===== src/rtl/pwm_regs_pkg.sv =====
// Register map constants and bit positions for the PWM duty register bank.
package pwm_regs_pkg;

  localparam logic [3:0] ADDR_SHADOW0 = 4'd0;
  localparam logic [3:0] ADDR_CTRL    = 4'd9;
  localparam logic [3:0] ADDR_STEP    = 4'd10;
  localparam logic [3:0] ADDR_STATUS  = 4'd11;

  localparam int CTRL_COMMIT  = 0;
  localparam int CTRL_RAMP_EN = 1;
  localparam int CTRL_IRQ_EN  = 2;

  localparam int ST_PENDING = 0;
  localparam int ST_BUSY    = 1;
  localparam int ST_DONE    = 2;

endpackage


===== src/rtl/pwm_ramp_ch.sv =====
// One PWM channel: target/active pair, updated only on period_sync, either
// snapping to the target or slewing toward it by at most STEP per period.
module pwm_ramp_ch
  import pwm_regs_pkg::*;
#(
  parameter int RESOLUTION = 16
) (
  input  logic                  clk,
  input  logic                  rst,
  input  logic                  period_sync,
  input  logic                  load,
  input  logic [RESOLUTION-1:0] load_val,
  input  logic                  immediate,
  input  logic [RESOLUTION-1:0] step,
  output logic [RESOLUTION-1:0] active,
  output logic                  at_target
);

  logic [RESOLUTION-1:0] target;
  logic [RESOLUTION-1:0] target_d;
  logic [RESOLUTION-1:0] active_d;
  logic [RESOLUTION-1:0] ramp_val;
  logic [RESOLUTION:0]   diff;
  logic [RESOLUTION:0]   mag;

  // The ramp on a latching sync already heads for the newly loaded target.
  always_comb begin
    target_d = target;
    if (period_sync && load) target_d = load_val;

    diff = {1'b0, target_d} - {1'b0, active};
    mag  = diff[RESOLUTION] ? -diff : diff;

    ramp_val = target_d;
    if (mag > {1'b0, step})
      ramp_val = diff[RESOLUTION] ? (active - step) : (active + step);

    active_d = active;
    if (period_sync) active_d = immediate ? target_d : ramp_val;
  end

  // Post-update comparison; equals the registered compare outside sync cycles.
  assign at_target = (active_d == target_d);

  always_ff @(posedge clk or posedge rst) begin
    if (rst) begin
      target <= '0;
      active <= '0;
    end else begin
      target <= target_d;
      active <= active_d;
    end
  end

endmodule


===== src/rtl/pwm_duty_regs.sv =====
// Avalon-MM register bank holding double-buffered PWM duties; commits land on
// PWM period boundaries, optionally slew-limited.
module pwm_duty_regs
  import pwm_regs_pkg::*;
#(
  parameter int RESOLUTION = 16,
  parameter int NUM_CH     = 9
) (
  input  logic                         clk,
  input  logic                         rst,
  input  logic [3:0]                   avs_address,
  input  logic                         avs_write,
  input  logic [31:0]                  avs_writedata,
  input  logic                         avs_read,
  output logic [31:0]                  avs_readdata,
  input  logic                         period_sync,
  output logic [NUM_CH*RESOLUTION-1:0] duty_bus,
  output logic                         irq
);

  logic [NUM_CH-1:0][RESOLUTION-1:0] shadow;
  logic [NUM_CH-1:0]                 at_target;
  logic [RESOLUTION-1:0]             step;
  logic [RESOLUTION-1:0]             wdata;
  logic                              ramp_en;
  logic                              irq_en;
  logic                              pending;
  logic                              busy;
  logic                              done;
  logic                              all_next;
  logic                              commit_wr;
  logic                              done_clr;
  logic                              done_set;
  logic                              load;
  logic                              immediate;
  logic [31:0]                       rd_mux;
  logic                              unused_wdata;

  assign wdata        = avs_writedata[RESOLUTION-1:0];
  assign unused_wdata = ^avs_writedata[31:RESOLUTION];

  assign commit_wr = avs_write && (avs_address == ADDR_CTRL) && avs_writedata[CTRL_COMMIT];
  assign done_clr  = avs_write && (avs_address == ADDR_STATUS) && avs_writedata[ST_DONE];
  assign load      = period_sync && pending;
  assign immediate = !ramp_en || (step == '0);
  assign all_next  = &at_target;

  // A commit arriving with the sync keeps PENDING set, so DONE must wait for it too.
  assign done_set  = period_sync && (pending || busy) && all_next && !commit_wr;

  for (genvar i = 0; i < NUM_CH; i++) begin : g_ch
    always_ff @(posedge clk or posedge rst) begin
      if (rst)
        shadow[i] <= '0;
      else if (avs_write && (avs_address == 4'(ADDR_SHADOW0 + i)))
        shadow[i] <= wdata;
    end

    pwm_ramp_ch #(.RESOLUTION(RESOLUTION)) u_ch (
      .clk         (clk),
      .rst         (rst),
      .period_sync (period_sync),
      .load        (load),
      .load_val    (shadow[i]),
      .immediate   (immediate),
      .step        (step),
      .active      (duty_bus[i*RESOLUTION +: RESOLUTION]),
      .at_target   (at_target[i])
    );
  end

  always_ff @(posedge clk or posedge rst) begin
    if (rst) begin
      ramp_en <= 1'b0;
      irq_en  <= 1'b0;
      step    <= '0;
      pending <= 1'b0;
      busy    <= 1'b0;
      done    <= 1'b0;
      irq     <= 1'b0;
    end else begin
      if (avs_write && (avs_address == ADDR_CTRL)) begin
        ramp_en <= avs_writedata[CTRL_RAMP_EN];
        irq_en  <= avs_writedata[CTRL_IRQ_EN];
      end
      if (avs_write && (avs_address == ADDR_STEP)) step <= wdata;

      if (commit_wr)        pending <= 1'b1;
      else if (period_sync) pending <= 1'b0;

      busy <= !all_next;

      if (done_set)      done <= 1'b1;
      else if (done_clr) done <= 1'b0;

      irq <= done && irq_en;
    end
  end

  always_comb begin
    rd_mux = '0;
    for (int i = 0; i < NUM_CH; i++)
      if (avs_address == 4'(ADDR_SHADOW0 + i)) rd_mux = 32'(shadow[i]);
    case (avs_address)
      ADDR_CTRL: begin
        rd_mux[CTRL_RAMP_EN] = ramp_en;
        rd_mux[CTRL_IRQ_EN]  = irq_en;
      end
      ADDR_STEP:   rd_mux = 32'(step);
      ADDR_STATUS: begin
        rd_mux[ST_PENDING] = pending;
        rd_mux[ST_BUSY]    = busy;
        rd_mux[ST_DONE]    = done;
      end
      default: ;
    endcase
  end

  always_ff @(posedge clk or posedge rst) begin
    if (rst)           avs_readdata <= '0;
    else if (avs_read) avs_readdata <= rd_mux;
    else               avs_readdata <= '0;
  end

endmodule

===== config.mk =====
export PLATFORM = asap7
export DESIGN_NAME = pwm_duty_regs
export DESIGN_NICKNAME = d
export VERILOG_FILES = /design/src/rtl/pwm_regs_pkg.sv /design/src/rtl/pwm_ramp_ch.sv /design/src/rtl/pwm_duty_regs.sv
export SDC_FILE = /design/constraint.sdc
export NUM_CORES = 2
export LEC_CHECK = 0
export BUFFER_PORTS_ARGS = -buffer_cell BUFx2_ASAP7_75t_R
export CAP_MARGIN = 10
export CORE_UTILIZATION = 40
export CORNER = WC
export CTS_CLUSTER_DIAMETER = 40
export DETAILED_ROUTE_END_ITERATION = 7
export REMOVE_ABC_BUFFERS = 1
export SLEW_MARGIN = 15
export SYNTH_ARGS = -nofsm -noshare
export SYNTH_HDL_FRONTEND = slang
export SYNTH_SLANG_ARGS = --single-unit

===== constraint.sdc =====
# times in ps, capacitances in fF
create_clock -name clk -period 3530 [get_ports clk]
set_clock_uncertainty 15 [all_clocks]
set_input_delay 0 -clock clk [delete_from_list [all_inputs] [get_ports clk]]
set_output_delay 0 -clock clk [all_outputs]
set_load 1 [all_outputs]

==> summary.txt <==
Cells and area
  • Seq. cell area: around 180 um^2
  • Finished Layout Cells: 9166
  • Area Overhead vs Synth: 3.63%
  • Fin nets: ~8700
  • Fillers: approximately 13000
  • # diodes: 0
  • Layout cell share with drive strength beyond 1: a little under two fifths
  • Multi-input gate area: about 760 um^2

Worst setup path
  • CP delay by family, top: compound AO/OA/AOI/OAI gates
  • Cell with the largest stage delay on the worst path: DFFASRHQNx1
  • Crit path required time: roughly 3600 ps
  • Critical Path Stages: 34
  • Crit path largest cell delay: around 150 ps
  • Crit start category: register
  • Crit Path Category: register to register
  • CP Launch Point: pending
  • Max FO, Critical Path: a little under 60
  • Worst Setup End Kind: register
  • Critical Path AT: 2342 ps
  • CP most frequent cell: AO21x1
  • Reg2reg path depth: 34
  • RR Startpoint: pending
  • Worst r2r dst: done
  • R2R setup slack: approximately 1300 ps
  • End of the critical path: done
  • CP bufs+invs: 5

Place
  • Placed cells: approximately 9000
  • RePlAce Congestion: 0.692
  • Place WS: 1363 ps
  • HPWL Detailed: between 30000 and 40000 um
  • Number of port buffers: around 190

Floorplan
  • Die ar.: between 2000 and 3000 um^2
  • Die Wd: ~52 um
  • IO Pins: about 220
  • Core box area: roughly 2500 um^2
  • Std cell rows: approximately 190
  • Die height: approximately 52 um
  • Initial Utilization: about two fifths

Logic synthesis
  • Primary FF master, synth: DFFASRHQNx1
  • Yosys top cell area share: between 10% and 20%
  • Syn Area/Cell: between 0.1 and 0.15 um^2
  • Syn Std Cell Area: roughly 1000 um^2
  • Synth Instances: between 8000 and 9000
  • Seq/Total Area, Yosys: 17.5%
  • Yosys top cell by area: DFFASRHQNx1
  • Synth area leaders: DFFASRHQNx1 (18%), XNOR2x2 (9.4%), AO21x1 (6.1%)
  • Synth unique cells: 53
  • Register bit count reported by yosys: 470
  • Most common cell in the netlist: AO21x1
  • Async S/R FF share, synth: 100%
  • Yosys synthesis warning count: 1
  • Synth cell count leaders: AO21x1 (710), BUFx2 (650), INVx1 (605), XNOR2x2 (594), OA21x2 (541)

Global routing
  • First-pass GRT wire length: between 50000 and 60000 um
  • Vias in the first global route: between 70000 and 80000
  • Total GRT Usage: around 18%
  • Gr ovfl total: 0
  • Largest net degree at the start of global routing: 93

Routing
  • Wl on M2: approximately 13000 um
  • Post-Route WL: about 43000 um
  • M4 routed WL: between 8000 and 9000 um
  • DRT antenna net count: 0
  • Via count: ~94000
  • Avg WL per Cell: roughly 4.7 um
  • DR pass1 iterations: 5
  • Initial DRC count: around 3200
  • Vias per cell: ~10
  • M3 wire length: approximately 19000 um
  • Post-route DRC: 0

STA
  • Worst slew margin: about an eighth
  • Part of the cycle the worst path needs: a little under two thirds
  • Final slew viol count: 0
  • Endpoints failing setup: 0
  • Post-layout minimum cycle time: approximately 2300 ps
  • Worst Tran Pin Value: 279 ps
  • Unrepaired setup endpoints after global routing: false
  • Fmax: between 0.4 and 0.5 GHz
  • Fin worst setup slack: between 1000 and 1500 ps
  • Final hold vios: 0

Min path
  • Hold Path Cell Cnt: 7
  • Hold path start: avs_writedata[2]
  • Worst hold path type: input pin to register

Clock tree
  • Post-CTS Setup Bufs: 0
  • Hold-fix buffers, CTS: 75
  • Clk buf depth: 3
  • CTS HTree Levels: 2
  • Skew-Pair Late Insertion Delay: 132 ps
  • Worst-path clk slew: between 20 and 25 ps
  • CTS sink count: 470
  • Clk root buf: BUFx16f
  • CTS Buf Count: 36
  • CTS tree: built

Run status
  • Status: finished clean

Flow run
  • Maxcap violations: 0
## flip-flops by register name, summed over array words and instances (netlist names), 16 cells and up
register          flops
avs_readdata         16
g_ch.u_ch.active    144
step                 16
g_ch.u_ch.target    144
shadow              144
## layout by cell type, fill, tap and decap left out, drive strengths merged, types with 49 or more instances in the layout
master and count:
AO221 95, DFFASRHQN 470, XOR2 136, BUF 470, AO32 107, AO22 102
AND4 321, OR2 166, AOI21 159, AO211 163, TIEHI 470, AND5 49
OA211 421, NAND2 448, NAND3 63, OAI21 144, AOI211 80, INV 621
NOR2 235, OR4 347, AO21 711, AND3 385, NOR3 64, OA21 541
XNOR2 594, OR5 57, OR3 336, MAJ 153, AND2 388
## worst min-delay path by stage
stage,endpoint,slack [ps]
final,done,11
after CTS,shadow[33],0.2
after global placement,g_ch[6].u_ch.target[15],42
after floorplan,g_ch[5].u_ch.active[10],-23
after detailed placement,g_ch[6].u_ch.target[15],42
after global routing,ramp_en,9
## worst min-delay path, delay by kind of cell
kind | cells | cell delay, ps
and+or+nand+nor | 1 | 43
AOI/OAI and AO/OA | 1 | 29
buffers and inverters | 5 | 106
## area by class of cell
| type | instances | share of cell area, % |
|---|---|---|
| timing repair buffer | 420 | 3.25 |
| multi-input combinational | 6553 | 71.8 |
| tap | 560 | 1.55 |
| clock inverter | 14 | 0.249 |
| inverter | 613 | 2.63 |
| sequential | 470 | 16.9 |
| clock buffer | 50 | 1.62 |
| tie | 486 | 2.02 |
## metal layers
| layer | global-route usage (%) | vias to the layer above | share of wire [%] |
|---|---|---|---|
| M5 | 6.33 | 116 | 5.9 |
| M1 | - | 30652 | - |
| M3 | 33.4 | 9798 | 45 |
| M6 | 0.794 | 31 | 0.62 |
| M4 | 11.2 | 1300 | 19 |
| M2 | 35.8 | 52409 | 29 |
| M7 | 0.624 | - | 0.42 |
## kinds of logic after synthesis
logic type      after synthesis  share of synthesized area [%]
flops                       470                           17.5
other cells                   2                        0.00860
buf+inv                    1342                           8.10
xor+xnor                    730                           11.5
compound gates             2781                           33.5
fa+ha+maj                   183                           2.58
simple gates               2859                           26.8
## per-stage QoR
step / TNS (ps) / hold WS, ps / utilization (%) / area [um^2]
2_1_floorplan: -247938 / -23.0 / - / 983
3_5_place_dp: 0 / 41.7 / 40.6 / 1030
3_3_place_gp: 0 / 42.3 / 40.6 / 1030
6_report: 0 / 11.2 / 41.6 / 1050
4_1_cts: 0 / 0.151 / 41.6 / 1050
5_1_grt: 0 / 9.43 / 41.6 / 1050
Power is left out: the tool's default activity adds up to more than one toggle a clock period on the data nets, which glitch-free logic cannot reach.
